$ cat src/rtl/regfile_access_controller_pkg.sv
// regfile_access_controller_pkg: shared state/grant encodings and width defaults
package regfile_access_controller_pkg;
  localparam int DEF_ADDR_WIDTH = 5;
  localparam int DEF_DATA_WIDTH = 32;
  typedef enum logic {S_INIT, S_RUN} state_t;
  typedef enum logic [1:0] {GNT_NONE, GNT_READ, GNT_WB0, GNT_WB1} gnt_t;
endpackage

$ cat src/rtl/regfile_access_controller_if.sv
// regfile_access_controller_if: write-back, decode read and response handshakes
interface regfile_access_controller_if
  import regfile_access_controller_pkg::*;
#(
  parameter int DATA_WIDTH = DEF_DATA_WIDTH,
  parameter int ADDR_WIDTH = DEF_ADDR_WIDTH
);
  logic wb0_valid, wb1_valid, wb0_ready, wb1_ready;
  logic [ADDR_WIDTH-1:0] wb0_addr, wb1_addr;
  logic [DATA_WIDTH-1:0] wb0_data, wb1_data;
  logic rd_valid, rd_ready, rsp_valid;
  logic [ADDR_WIDTH-1:0] rd_addr_1, rd_addr_2;
  logic [DATA_WIDTH-1:0] rsp_data_1, rsp_data_2;
  modport master (
    output wb0_valid, wb0_addr, wb0_data, wb1_valid, wb1_addr, wb1_data, rd_valid, rd_addr_1, rd_addr_2,
    input wb0_ready, wb1_ready, rd_ready, rsp_valid, rsp_data_1, rsp_data_2
  );
  modport slave (
    input wb0_valid, wb0_addr, wb0_data, wb1_valid, wb1_addr, wb1_data, rd_valid, rd_addr_1, rd_addr_2,
    output wb0_ready, wb1_ready, rd_ready, rsp_valid, rsp_data_1, rsp_data_2
  );
endinterface

$ cat src/rtl/regfile_wb_rr_arbiter.sv
// regfile_wb_rr_arbiter: 2-way round-robin arbiter for the write-back requesters
module regfile_wb_rr_arbiter (
  input  logic clock,
  input  logic reset,
  input  logic valid_0,
  input  logic valid_1,
  input  logic enable,
  output logic grant,
  output logic winner
);
  logic rr;
  always_comb begin
    grant = enable && (valid_0 || valid_1);
    winner = (valid_0 && valid_1) ? rr : valid_1;
  end
  always_ff @(posedge clock or negedge reset)
    if (!reset) rr <= 1'b0;
    else if (grant) rr <= !winner;
endmodule

$ cat src/rtl/regfile_access_controller.sv
// regfile_access_controller: register file write-port arbiter and read sequencer
module regfile_access_controller
  import regfile_access_controller_pkg::*;
#(
  parameter int DATA_WIDTH = DEF_DATA_WIDTH,
  parameter int ADDR_WIDTH = DEF_ADDR_WIDTH,
  parameter int STREAK_MAX = 4
) (
  input  logic clock,
  input  logic reset,
  regfile_access_controller_if.slave bus,
  output logic rf_reset,
  output logic rf_write_enable,
  output logic [ADDR_WIDTH-1:0] rf_write_address,
  output logic [DATA_WIDTH-1:0] rf_write_data,
  output logic [ADDR_WIDTH-1:0] rf_read_address_1,
  output logic [ADDR_WIDTH-1:0] rf_read_address_2,
  input  logic [DATA_WIDTH-1:0] rf_data_out_1,
  input  logic [DATA_WIDTH-1:0] rf_data_out_2
);
  localparam logic [3:0] STREAK_LIM = 4'(STREAK_MAX);
  state_t state, state_nx;
  gnt_t gnt;
  logic [3:0] streak;
  logic run, any_wb, hazard, rd_gnt, wr, arb_gnt, arb_win, rsp_valid;
  logic [DATA_WIDTH-1:0] hold_1, hold_2;
  always_ff @(posedge clock or negedge reset)
    if (!reset) state <= S_INIT;
    else state <= state_nx;
  always_comb state_nx = (state == S_INIT) ? S_RUN : state;
  always_comb begin
    run = state == S_RUN;
    any_wb = bus.wb0_valid || bus.wb1_valid;
    hazard = bus.rd_valid &&
      ((bus.wb0_valid && (bus.wb0_addr == bus.rd_addr_1 || bus.wb0_addr == bus.rd_addr_2)) ||
       (bus.wb1_valid && (bus.wb1_addr == bus.rd_addr_1 || bus.wb1_addr == bus.rd_addr_2)));
    rd_gnt = run && bus.rd_valid && (!any_wb || (streak == STREAK_LIM && !hazard));
  end
  regfile_wb_rr_arbiter u_arb (
    .clock(clock), .reset(reset), .valid_0(bus.wb0_valid), .valid_1(bus.wb1_valid),
    .enable(run && !rd_gnt), .grant(arb_gnt), .winner(arb_win)
  );
  always_comb begin
    gnt = rd_gnt ? GNT_READ : arb_gnt ? (arb_win ? GNT_WB1 : GNT_WB0) : GNT_NONE;
    wr = gnt == GNT_WB0 || gnt == GNT_WB1;
    bus.wb0_ready = gnt == GNT_WB0;
    bus.wb1_ready = gnt == GNT_WB1;
    bus.rd_ready = gnt == GNT_READ;
    rf_reset = !run;
    rf_write_enable = wr;
    rf_write_address = (gnt == GNT_WB0) ? bus.wb0_addr : (gnt == GNT_WB1) ? bus.wb1_addr : '0;
    rf_write_data = (gnt == GNT_WB0) ? bus.wb0_data : (gnt == GNT_WB1) ? bus.wb1_data : '0;
    rf_read_address_1 = (run && !wr) ? bus.rd_addr_1 : '0;
    rf_read_address_2 = (run && !wr) ? bus.rd_addr_2 : '0;
    bus.rsp_valid = rsp_valid;
    bus.rsp_data_1 = rsp_valid ? rf_data_out_1 : hold_1;
    bus.rsp_data_2 = rsp_valid ? rf_data_out_2 : hold_2;
  end
  // Under a persistent hazard the streak parks at the limit so writes keep draining.
  always_ff @(posedge clock or negedge reset)
    if (!reset) streak <= '0;
    else if (!bus.rd_valid || gnt == GNT_READ) streak <= '0;
    else if (wr && streak != STREAK_LIM) streak <= streak + 4'd1;
  always_ff @(posedge clock or negedge reset)
    if (!reset) begin
      rsp_valid <= 1'b0;
      hold_1 <= '0;
      hold_2 <= '0;
    end else begin
      rsp_valid <= gnt == GNT_READ;
      if (rsp_valid) begin
        hold_1 <= rf_data_out_1;
        hold_2 <= rf_data_out_2;
      end
    end
endmodule
$ cat src/flat_wrapper.sv
// flat-port wrapper written by rule: the top's interface ports become plain ports
module regfile_access_controller_flat import regfile_access_controller_pkg::*;
#(
  parameter int DATA_WIDTH = DEF_DATA_WIDTH,
  parameter int ADDR_WIDTH = DEF_ADDR_WIDTH,
  parameter int STREAK_MAX = 4
)
  (clock, reset, rf_reset, rf_write_enable, rf_write_address, rf_write_data, rf_read_address_1, rf_read_address_2, rf_data_out_1, rf_data_out_2, bus_wb0_valid, bus_wb0_addr, bus_wb0_data, bus_wb1_valid, bus_wb1_addr, bus_wb1_data, bus_rd_valid, bus_rd_addr_1, bus_rd_addr_2, bus_wb0_ready, bus_wb1_ready, bus_rd_ready, bus_rsp_valid, bus_rsp_data_1, bus_rsp_data_2);
  regfile_access_controller_if #(.DATA_WIDTH(DATA_WIDTH), .ADDR_WIDTH(ADDR_WIDTH)) bus_i ();
  input  logic clock;
  input  logic reset;
  output logic rf_reset;
  output logic rf_write_enable;
  output logic [ADDR_WIDTH-1:0] rf_write_address;
  output logic [DATA_WIDTH-1:0] rf_write_data;
  output logic [ADDR_WIDTH-1:0] rf_read_address_1;
  output logic [ADDR_WIDTH-1:0] rf_read_address_2;
  input  logic [DATA_WIDTH-1:0] rf_data_out_1;
  input  logic [DATA_WIDTH-1:0] rf_data_out_2;
  input wire logic [$bits(bus_i.wb0_valid)-1:0] bus_wb0_valid;
  input wire logic [$bits(bus_i.wb0_addr)-1:0] bus_wb0_addr;
  input wire logic [$bits(bus_i.wb0_data)-1:0] bus_wb0_data;
  input wire logic [$bits(bus_i.wb1_valid)-1:0] bus_wb1_valid;
  input wire logic [$bits(bus_i.wb1_addr)-1:0] bus_wb1_addr;
  input wire logic [$bits(bus_i.wb1_data)-1:0] bus_wb1_data;
  input wire logic [$bits(bus_i.rd_valid)-1:0] bus_rd_valid;
  input wire logic [$bits(bus_i.rd_addr_1)-1:0] bus_rd_addr_1;
  input wire logic [$bits(bus_i.rd_addr_2)-1:0] bus_rd_addr_2;
  output wire logic [$bits(bus_i.wb0_ready)-1:0] bus_wb0_ready;
  output wire logic [$bits(bus_i.wb1_ready)-1:0] bus_wb1_ready;
  output wire logic [$bits(bus_i.rd_ready)-1:0] bus_rd_ready;
  output wire logic [$bits(bus_i.rsp_valid)-1:0] bus_rsp_valid;
  output wire logic [$bits(bus_i.rsp_data_1)-1:0] bus_rsp_data_1;
  output wire logic [$bits(bus_i.rsp_data_2)-1:0] bus_rsp_data_2;
  assign bus_i.wb0_valid = bus_wb0_valid;
  assign bus_i.wb0_addr = bus_wb0_addr;
  assign bus_i.wb0_data = bus_wb0_data;
  assign bus_i.wb1_valid = bus_wb1_valid;
  assign bus_i.wb1_addr = bus_wb1_addr;
  assign bus_i.wb1_data = bus_wb1_data;
  assign bus_i.rd_valid = bus_rd_valid;
  assign bus_i.rd_addr_1 = bus_rd_addr_1;
  assign bus_i.rd_addr_2 = bus_rd_addr_2;
  assign bus_wb0_ready = bus_i.wb0_ready;
  assign bus_wb1_ready = bus_i.wb1_ready;
  assign bus_rd_ready = bus_i.rd_ready;
  assign bus_rsp_valid = bus_i.rsp_valid;
  assign bus_rsp_data_1 = bus_i.rsp_data_1;
  assign bus_rsp_data_2 = bus_i.rsp_data_2;
  regfile_access_controller #(.DATA_WIDTH(DATA_WIDTH), .ADDR_WIDTH(ADDR_WIDTH), .STREAK_MAX(STREAK_MAX)) u_core (.clock(clock), .reset(reset), .bus(bus_i), .rf_reset(rf_reset), .rf_write_enable(rf_write_enable), .rf_write_address(rf_write_address), .rf_write_data(rf_write_data), .rf_read_address_1(rf_read_address_1), .rf_read_address_2(rf_read_address_2), .rf_data_out_1(rf_data_out_1), .rf_data_out_2(rf_data_out_2));
endmodule
$ cat config.mk
export PLATFORM = ihp-sg13g2
export DESIGN_NAME = regfile_access_controller_flat
export DESIGN_NICKNAME = d
export VERILOG_FILES = /design/src/rtl/regfile_access_controller_pkg.sv /design/src/rtl/regfile_access_controller_if.sv /design/src/rtl/regfile_wb_rr_arbiter.sv /design/src/rtl/regfile_access_controller.sv /design/src/flat_wrapper.sv
export SDC_FILE = /design/constraint.sdc
export NUM_CORES = 1
export LEC_CHECK = 0
export BUFFER_PORTS_ARGS = -buffer_cell sg13g2_buf_2
export CORE_MARGIN = 35
export CORE_UTILIZATION = 40
export CTS_CLUSTER_SIZE = 8
export DETAILED_ROUTE_END_ITERATION = 10
export PLACE_DENSITY = 0.75
export SLEW_MARGIN = 20
export SYNTH_ARGS = -nofsm -noshare
export SYNTH_HDL_FRONTEND = slang
export SYNTH_HIERARCHICAL = 1
export SYNTH_SLANG_ARGS = --single-unit
$ cat constraint.sdc
create_clock -name clock -period 1.5 [get_ports clock]
set_input_delay 0.075 -clock clock [delete_from_list [all_inputs] [get_ports clock]]
set_output_delay 0.075 -clock clock [all_outputs]
set_load 0.01 [all_outputs]
Yosys cells after proc, flatten, opt, wreduce, memory -nomap -nowiden
Cells that the tools add are included.
- add/subtract/negate cells: 1
- equal/unequal tests: 9
- multiplexer cells: 14
- reductions and logical operators: 26
- operator list (cell ; number):
    2-to-1 mux 32 bit ; 4
    == test 5 bit ; 4
    2-to-1 mux 5 bit ; 4
    logical AND 1 bit ; 11
    2-to-1 mux 4 bit ; 2
    zero test 1 bit ; 7
    logical OR 1 bit ; 7
    adder 4 x 1 -> 4 bit (second input constant) ; 1
    == test 2 bit (second input constant) ; 2
    == test 4 x 3 -> 1 bit (second input constant) ; 1
    2-to-1 mux 2 bit ; 2
    inequality test 4 x 3 -> 1 bit (second input constant) ; 1
    == test 2 x 1 -> 1 bit (second input constant) ; 1
    2-to-1 mux 1 bit ; 2
    nonzero test 2 bit ; 1
- register bits after elaboration: 71
- input port bits: 153
- output and inout bits: 117

Longest topological paths before layout
Gate-level depths: netlist of run 1.
- word-level depth: 19
- depth in mapped cells: 13

Cells and area by module
Netlist of run 1, hierarchy kept.
- modules (own cells, without submodules) (module ; times used ; cells each ; area an instance (um^2)):
    regfile_access_controller ; 1 ; 349 ; 6669.7
    regfile_wb_rr_arbiter ; 1 ; 8 ; 108.9

Least setup slack after synthesis of run 1
OpenSTA, ideal clock, no wires.
- kind: reg-to-reg
- from: reg u_core.streak[0]
- to: reg u_core.streak[0]
- setup time: 0.130 ns
- data arrival time: 1.423 ns
- required time: 1.370 ns
- slack: -0.053 ns
- cell stages (with the launch flop): 13
- path buffers: 2
- clock period less this slack: 1.553 ns
- path through: dfrbpq_1 > or4_1 > a221oi_1 > nand3_1 > inv_4 > buf_8 > nor2_1 > o21ai_1 > inv_1 > inv_1 > buf_1 > a21oi_1 > nor3_1
- elaborated cells between the ends (all ways): 20
- classes of those cells: add/sub (1); eq/ne (5); mux (4); reduce/logical (10)
- RTL lines (item ; RTL line ; text):
    from (decl) ; regfile_access_controller.sv:24 ; logic [3:0] streak;
    from (signal assigned) ; regfile_access_controller.sv:63 ; else if (wr && streak != STREAK_LIM) streak <= streak + 4'd1;
    == test 4 x 3 -> 1 bit * ; regfile_access_controller.sv:37 ; rd_gnt = run && bus.rd_valid && (!any_wb || (streak == STREAK_LIM && !hazard));
    logical AND 1 bit * ; regfile_access_controller.sv:37 ;
    logical OR 1 bit * ; regfile_access_controller.sv:37 ;
    logical AND 1 bit * ; regfile_access_controller.sv:37 ;
    zero test 1 bit ; regfile_access_controller.sv:41 ; .enable(run && !rd_gnt), .grant(arb_gnt), .winner(arb_win)
    logical AND 1 bit ; regfile_access_controller.sv:41 ;
    logical AND 1 bit ; regfile_wb_rr_arbiter.sv:13 ; grant = enable && (valid_0 || valid_1);
    2-to-1 mux 2 bit ; regfile_access_controller.sv:44 ; gnt = rd_gnt ? GNT_READ : arb_gnt ? (arb_win ? GNT_WB1 : GNT_WB0) : GNT_NONE;
    2-to-1 mux 2 bit * ; regfile_access_controller.sv:44 ;
    == test 2 x 1 -> 1 bit * ; - ;
    named net bus_rd_ready ; flat_wrapper.sv:31 ; output wire logic [$bits(bus_i.rd_ready)-1:0] bus_rd_ready;
    logical OR 1 bit * ; regfile_access_controller.sv:62 ; else if (!bus.rd_valid || gnt == GNT_READ) streak <= '0;
    2-to-1 mux 4 bit or nonzero test 2 bit (tied branches) ; - ;
The timed path passes the listed nets; every way through them passes the cells marked *. The select of a mux whose other input is x is not followed.
A chain may end at the register's enable or synchronous reset.

Final worst setup path of run 1
- from: reg u_core.streak[0]
- to: out rf_read_address_2[2]
- cells in the longest elaborated chain, start to end: 14
- elaborated cells between the ends (all ways): 15
- classes of those cells: eq/ne (3); mux (3); reduce/logical (9)
- RTL lines (item ; RTL line ; text):
    == test 4 x 3 -> 1 bit * ; regfile_access_controller.sv:37 ;
    logical AND 1 bit * ; regfile_access_controller.sv:37 ;
    logical OR 1 bit * ; regfile_access_controller.sv:37 ;
    logical AND 1 bit * ; regfile_access_controller.sv:37 ;
    zero test 1 bit * ; regfile_access_controller.sv:41 ;
    logical AND 1 bit * ; regfile_access_controller.sv:41 ;
    logical AND 1 bit * ; regfile_wb_rr_arbiter.sv:13 ;
    named net u_core.arb_gnt ; regfile_access_controller.sv:25 ; logic run, any_wb, hazard, rd_gnt, wr, arb_gnt, arb_win, rsp_valid;
    2-to-1 mux 2 bit * (2 in series) ; regfile_access_controller.sv:44 ;
    == test 2 bit ; regfile_access_controller.sv:45 ; wr = gnt == GNT_WB0 || gnt == GNT_WB1;
    logical OR 1 bit * ; regfile_access_controller.sv:45 ;
    zero test 1 bit * ; regfile_access_controller.sv:54 ; rf_read_address_2 = (run && !wr) ? bus.rd_addr_2 : '0;
    logical AND 1 bit * ; regfile_access_controller.sv:54 ;
    2-to-1 mux 5 bit * ; regfile_access_controller.sv:54 ;
    to (decl) ; flat_wrapper.sv:17 ; output logic [ADDR_WIDTH-1:0] rf_read_address_2;
The timed path passes the listed nets; every way through them passes the cells marked *.

==> results of run 1 <==
==> per-layer routing <==
layer	GRT usage	vias to the layer above	wire length (um)
Metal4	0.00132	0	801
Metal5	0	-	0
Metal2	0.205	2106	13000
Metal1	-	2092	-
Metal3	0.167	144	14900
==> logic make-up after synthesis <==
family	synth area share
other cells	0.00107
mux	0.171
flops	0.513
simple gates	0.150
xor+xnor	0.0493
compound gates	0.0707
buf+inv	0.0447
==> sequential cells by signal, indices dropped and copies added, names as in the netlist <==
| signal | cells |
|---|---|
| u_core/bus.rsp_valid | 1 |
| u_core/hold_2 | 32 |
| u_core/u_arb/rr | 1 |
| u_core/streak | 4 |
| u_core/run | 1 |
| u_core/hold_1 | 32 |
==> where the power goes <==
| part | switching, mW | total [mW] | internal (mW) |
|---|---|---|---|
| sequential | 0.0855 | 3.20 | 3.12 |
| combinational | 0.769 | 1.61 | 0.840 |
| clock | 0.513 | 1.33 | 0.820 |
==> timing repair <==
item | in CTS | in global routing
pin swaps | 19 | 7
setup endpoints to repair | 50 | 62
setup buffers | 10 | 3
hold buffers | 67 | 0
hold endpoints to repair | 71 | 0
gates resized for setup | 67 | 18
==> how the worst max path moves through the flow <==
stage                           startpoint                   end  slack [ns]  cells past startpoint
after global placement    u_core/streak[0]     rf_write_data[20]        0.04                      9
after floorplan           u_core/streak[0]      u_core/streak[0]       0.004                     12
after detailed placement  u_core/streak[0]     rf_write_data[21]       -0.05                      9
final                     u_core/streak[0]  rf_read_address_2[2]       -0.23                     11
after global routing      u_core/streak[2]  rf_read_address_2[2]       -0.35                     12
after CTS                 u_core/streak[2]  rf_read_address_1[1]       -0.24                     12
==> synthesized netlist by cell type, types with 2 or more instances <==
master	count	area, um^2
a21oi_1	49	445
nor4_1	4	43.5
dfrbpq_1	71	3480
xor2_1	18	261
nand3_1	4	36.3
nand2_1	12	87.1
mux2_1	64	1160
or2_1	2	18.1
nor2b_1	38	345
and2_1	4	36.3
nor2_1	2	14.5
buf_8	4	94.3
xnor2_1	5	72.6
buf_1	22	160
nor3_1	44	399
inv_1	4	21.8
==> through the flow <==
stage	std cells	setup slack, ns
final	760	-0.228
after global routing	760	-0.345
after CTS	763	-0.237
after detailed placement	661	-0.0504
after global placement	661	0.0355
after floorplan	357	0.00371
==> cell type report <==
cell class	count	area [um^2]
fillers	633	4570
clock inverters	9	49.0
flip-flops and latches	71	3480
clock buffers	17	392
repair buffers	404	4450
tie cells	1	7.26
multi-input cells	252	3230
inverters	6	47.2
==> critical path: cells and delay by family (launching register included) <==
family	cells	cell delay, ns
flops	1	0.19
compound gates	3	0.28
simple gates	3	0.45
buf+inv	5	0.42
==> cells in the final DEF, fill, tap and decap left out, drive strengths merged <==
cell type	synthesis	final
a21oi	49	49
a221oi	1	1
a22oi	1	1
and2	4	4
and3	1	1
buf	27	354
dfrbpq	71	71
dlygate4sd3	0	67
inv	6	15
mux2	64	64
nand2	12	12
nand2b	1	1
nand3	4	4
nor2	2	2
nor2b	38	38
nor3	44	44
nor4	4	4
o21ai	1	1
or2	2	2
or4	1	1
tiehi	1	1
xnor2	5	5
xor2	18	18
==> run metrics, run 1 <==
final WL 28700 um; relative slew slack 0.911; CP Data Arrival Time 1.65 ns; die height 200 um; drt drc 0; Area growth, synth to finish 72.0%; clk buf depth 2; DR vias between 4000 and 5000; worst setup margin -0.228 ns; drt via density about 5.7; period utilization 1.15; Ant. Diodes 0; crit path max fanout 8; Total Power 6.15 mW; DP Area 9450 um^2; Std-Cell Rows 33; Critical R2R Capture u_core/streak[3]; Root Driver buf_4; Fin Setup TNS -10.29 ns; crit path capture type primary output; TritonCTS buffer count 17; R2R Path Start u_core/streak[0]; failing checks fanout limit, setup timing; Post-Syn Instances 357; max-cap viol count 0; RSZ-0062 raised after global routing yes; number of antenna violations at the first check in global routing 0; first-pass GRT wire length around 39000 um; port bufs 269; synthesis-stage register bit count 71; actual slew at the worst max-slew pin between 0.2 and 0.25 ns; share of cells above drive strength 1 0.470; max-fanout violation count 1; TAP cells 0; Worst Hold Depth 3; Core Area 16200 um^2; WL/cell ~38 um; status complete, but fails checks; GP Congestion about 0.65; Power Density 527 nW/um^2; Critical-path top delay cell or4_1; P_leak 418 nW; mapped cell area 6780 um^2; starting DRC count in detailed routing between 200 and 300; ys flop type dfrbpq_1; largest net degree at the start of global routing 17; Startpoint Class flop; floorplan die width 200 um; HPWL after DPL 21900 um; final worst clock skew 0.00268 ns; io pins 270; Final Util 0.719; synthesized area per cell 19.0 um^2; final setup violation count 50; total track usage 0.0923; WHS 0.0110 ns; Hold Path Class input port to flop; Hold Fails Final Rpt 0; min Tclk post-route 1.73 ns; fmax 579 MHz; crit-path max cell delay 0.21 ns; drt pass-1 iters 5; post-route cell area 11700 um^2; Initial Util 0.418; FF-to-FF setup slack roughly 0.02 ns; Crit Path Class flop to primary output; Post-Syn Nets 510; CTS sink count 71; H-tree depth 4; fin. max-slew vios 0; die area approximately 40000 um^2; worst vdd ir 0.00538 V; hold_sp bus_wb1_valid; CTS tree built; worst-skew pair later-pin latency 0.33 ns; sequential-to-total area share from yosys stat 0.513; R2R depth 12; library cells used by synthesis 26; cells along the critical path or4_1 > a221oi_1 > nand3_1 > inv_4 > nor2_2 > o21ai_1 > inv_2 > buf_8 > buf_16 > a21oi_2 > buf_2; layout net count 906; Worst-path clk slew 0.03 ns; hold endpoint u_core/u_arb/rr; vias in the first global route 4536; post-route ant nets 0; total grt overflow 0; Yosys Warn Count 5; Worst EP required 1.42 ns
No activity file was read; power rests on OpenSTA's default activity.
==> run 2, diff against run 1 <==
Settings changed: TNS_END_PERCENT set to 1.
==> run metrics, run 2 (synthesized netlist as in run 1, its figures left out) <==
status complete, but fails checks; failing checks fanout limit, setup timing; Crit Path Class flop to primary output; period utilization 1.15; DR vias 4267; WL/cell 37.0 um; share of cells above drive strength 1 0.444; crit path capture type primary output; floorplan die width 200 um; clk buf depth 2; worst setup margin -0.221 ns; final worst clock skew 0.00264 ns; worst vdd ir between 0.005 and 0.006 V; Worst EP required 1.42 ns; die area 40100 um^2; biggest regs u_core/hold_1 (32), u_core/hold_2 (32), u_core/streak (4); Flop pwr share 0.524; RSZ-0062 raised after global routing yes; io pins 270; H-tree depth 4; largest net degree at the start of global routing 17; Std-Cell Rows 33; Ant. Diodes 0; starting DRC count in detailed routing 290; Power Density 533 nW/um^2; vias in the first global route around 4500; Worst-path clk slew 0.03 ns; layout net count 909; drt pass-1 iters 4; DP Area 9450 um^2; TritonCTS buffer count 17; max-cap viol count 0; max-fanout violation count 1; relative slew slack 0.909; Post-Place Cells 661; Hold Fails Final Rpt 0; Area growth, synth to finish 69.4%; Metal4 WL post-DR 701 um; Total Power 6.12 mW; fin. max-slew vios 0; P_leak between 400 and 500 nW; TAP cells 0; Worst Setup SP u_core/streak[0]; most common cell after layout, fill and taps aside buf_2; final non-filler cell total 763; clock network power share 0.218; total grt overflow 0; total net switching power 1.35 mW; die height 200 um; actual slew at the worst max-slew pin 0.228 ns; number of antenna violations at the first check in global routing 0; final WL 28200 um; worst-skew pair later-pin latency 0.33 ns; HPWL after DPL 21900 um; drt via density 5.59; post-route cell area 11500 um^2; CTS sink count 71; post-route ant nets 0; CTS tree built; hold_sp bus_wb1_valid; Root Driver buf_4; Startpoint Class flop; Combinational Power Share 0.258; most frequent cells in the layout buf_2, dfrbpq_1, dlygate4sd3_1; GP Congestion 0.653; R2R Path Start u_core/streak[0]; Core Area 16200 um^2; final setup violation count 52; first-pass GRT wire length 38500 um; DRT Metal2 WL 12800 um; Sequential cell area 3480 um^2; CP Data Arrival Time 1.65 ns; area of the multi-input gates approximately 3100 um^2; Cell Int Power 4.76 mW; port bufs 269; Initial Util 0.418; min Tclk post-route 1.72 ns; drt drc 0; total track usage 0.0913; Switching Share 0.221; Fin Setup TNS -9.49 ns; crit path max fanout 8; fillers between 600 and 700; Metal3 wire len around 15000 um; fmax 581 MHz; Hold Path Class input port to flop
==> run 2: worst paths after layout <==
path,end,slack (ns),cells after the start
worst max-delay path,rf_read_address_1[2],-0.22,11
worst max register to register,u_core/streak[2],-0.16,16
max in group asynchronous,u_core/hold_1[10],0.62,4
worst min register to register,u_core/u_arb/rr,0.31,2
worst min-delay path,u_core/u_arb/rr,0.009,3
min in group asynchronous,u_core/hold_2[12],0.36,2
==> run 2: worst max-delay path: stages (launching register included) <==
cell      delay, ns
dfrbpq_2       0.19
or4_1          0.21
a221oi_1       0.16
nand3_1        0.18
inv_4          0.05
nor2_2         0.03
o21ai_1        0.05
inv_2          0.08
buf_8          0.10
buf_16         0.08
a21oi_2        0.07
buf_2          0.11
==> run 2: power by group through the flow <==
stage / clock, mW / combinational, mW / sequential [mW]
3_5_place_dp: 0 / 1.36 / 3.22
6_report: 1.33 / 1.58 / 3.20
5_1_grt: 1.43 / 1.70 / 3.22
2_1_floorplan: 0 / 0.615 / 3.19
3_3_place_gp: 0 / 1.34 / 3.21
4_1_cts: 1.35 / 1.55 / 3.19
==> run 2: metal layers <==
| layer | part of all wire | global-route usage | vias up |
|---|---|---|---|
| Metal1 | - | - | 2096 |
| Metal5 | 0.00021 | 0 | - |
| Metal4 | 0.025 | 0.000772 | 2 |
| Metal2 | 0.46 | 0.202 | 2050 |
| Metal3 | 0.52 | 0.166 | 119 |
==> run 2: layout make-up <==
| class | count | area share |
|---|---|---|
| Timing Repair Buffer | 407 | 0.382 |
| Clock buffer | 17 | 0.0341 |
| Inverter | 6 | 0.00411 |
| Sequential cell | 71 | 0.303 |
| Clock inverter | 9 | 0.00427 |
| Multi-Input combinational cell | 252 | 0.272 |
| Tie cell | 1 | 0.000632 |
==> run 2: repair_timing <==
| action | 4_1_cts | 5_1_grt |
|---|---|---|
| pin swaps | 8 | 8 |
| setup buffers | 10 | 0 |
| resized for setup | 53 | 7 |
| endpoints found under the hold margin | 71 | 0 |
| hold buffers | 67 | 0 |
| setup endpoints to repair | 50 | 62 |
==> run 2: through the flow <==
step,hold slack [ns],worst slack [ns],util
after floorplan,0.172,0.00371,-
after global placement,0.278,0.0355,0.582
after detailed placement,0.279,-0.0504,0.582
after CTS,0.00627,-0.237,0.705
after global routing,0.0114,-0.330,0.707
final,0.00949,-0.221,0.707
==> run 3, diff against run 2 <==
Settings changed: CORE_UTILIZATION 40 to 48, PLACE_DENSITY 0.75 to 0.85.
Clock period 1.5 ns to 2.1 ns, I/O delays scaled along.
==> run metrics, run 3 (synthesized netlist as in run 1, its figures left out) <==
vias in the first global route 4116; post-route ant nets 0; R2R Path Start u_core/streak[1]; max-cap viol count 0; total track usage 0.0985; Root Driver buf_4; Final Util 0.799; drt via density 5.67; first-pass GRT wire length 37300 um; HPWL after DPL 21500 um; starting DRC count in detailed routing 328; drt drc 0; Startpoint Class flop; DP Area about 9300 um^2; relative slew slack 0.890; fmax 506 MHz; worst-skew pair later-pin latency 0.32 ns; hold_sp bus_wb0_valid; Area growth, synth to finish 58.4%; die height 189 um; max-fanout violation count 1; GP Congestion 0.642; Ant. Diodes 0; crit path capture type primary output; actual slew at the worst max-slew pin between 0.2 and 0.3 ns; status complete, but fails checks; Crit Path Class flop to primary output; number of antenna violations at the first check in global routing 0; Power Density 407 nW/um^2; TritonCTS buffer count 17; P_leak 276 nW; clk buf depth 2; Worst Setup SP u_core/streak[1]; most common cell after layout, fill and taps aside buf_2; CTS tree built; share of cells above drive strength 1 0.404; final WL around 28000 um; fin. max-slew vios 0; die area 35700 um^2; post-route cell area ~11000 um^2; largest net degree at the start of global routing 17; final setup violation count 0; Std-Cell Rows 30; total grt overflow 0; Initial Util 0.504; DR vias 4166; min Tclk post-route 1.98 ns; WL/cell ~38 um; io pins 270; period utilization 0.942; final worst clock skew 0.00329 ns; port bufs 269; drt pass-1 iters 4; H-tree depth 4; biggest regs u_core/hold_1 (32), u_core/hold_2 (32), u_core/streak (4); TAP cells 0; floorplan die width 189 um; crit path max fanout 8; CTS sink count 71; Hold Fails Final Rpt 0; failing checks fanout limit; layout net count between 800 and 900; Total Power approximately 4.4 mW; most frequent cells in the layout buf_2, dfrbpq_1, mux2_1; Hold Path Class input port to flop; CP Data Arrival Time 1.87 ns; Worst-path clk slew about 0.03 ns; Worst EP required roughly 2.0 ns; worst vdd ir 0.00720 V; Core Area 13400 um^2
[run 3: final timing paths]
| kind | depth (start not counted) | slack (ns) | endpoint |
|---|---|---|---|
| max | 12 | 0.12 | rf_read_address_1[2] |
| min in group asynchronous | 2 | 0.37 | u_core/hold_2[14] |
| max in group asynchronous | 5 | 1.02 | u_core/hold_1[25] |
| max reg2reg | 11 | 0.62 | u_core/streak[3] |
| min | 3 | 0.03 | u_core/u_arb/rr |
| min reg2reg | 2 | 0.32 | u_core/u_arb/rr |
[run 3: report_power, final]
| group | switching (mW) | internal (mW) |
|---|---|---|
| combinational | 0.541 | 0.537 |
| clock | 0.401 | 0.586 |
| sequential | 0.0748 | 2.23 |
| total | 1.02 | 3.35 |
[run 3: area by class of cell]
type | count | area (um^2)
inverter | 6 | 43.5
timing repair buffer | 379 | 3770
multi-input combinational | 252 | 2990
tie | 1 | 7.26
sequential | 71 | 3480
clock buffer | 17 | 392
fill | 499 | 2710
clock inverter | 9 | 49.0
[run 3: critical path, cell delays in order (launching register included)]
cell and delay [ns]:
dfrbpq_1 0.20, or4_1 0.22, a221oi_1 0.16, nand3_1 0.17, buf_1 0.11, buf_1 0.07
buf_1 0.07, buf_1 0.06, buf_1 0.06, buf_1 0.11, buf_4 0.11, a21oi_1 0.09
buf_2 0.11
[run 3: what timing repair did]
item,in CTS,in global routing
endpoints found under the setup margin,27,34
setup buffers,1,6
hold buffers,53,3
pin swaps,1,2
resized for setup,2,9
hold endpoints to repair,58,3
[run 3: through the flow]
step / std cells / setup slack, ns / setup TNS [ns] / hold slack (ns)
floorplan: 357 / 0.547 / 0 / 0.202
global placement: 647 / 0.297 / 0 / 0.300
detailed placement: 647 / 0.174 / 0 / 0.304
CTS: 727 / 0.0130 / 0 / 0.0000940
global route: 735 / -0.00120 / -0.00120 / 0.0106
finish: 735 / 0.123 / 0 / 0.0260
[run 3: layer usage]
layer   routed length [um]  global-route usage
Metal4                 585                   0
Metal3               13200               0.167
Metal2               14200               0.233
Metal5                  12                   0
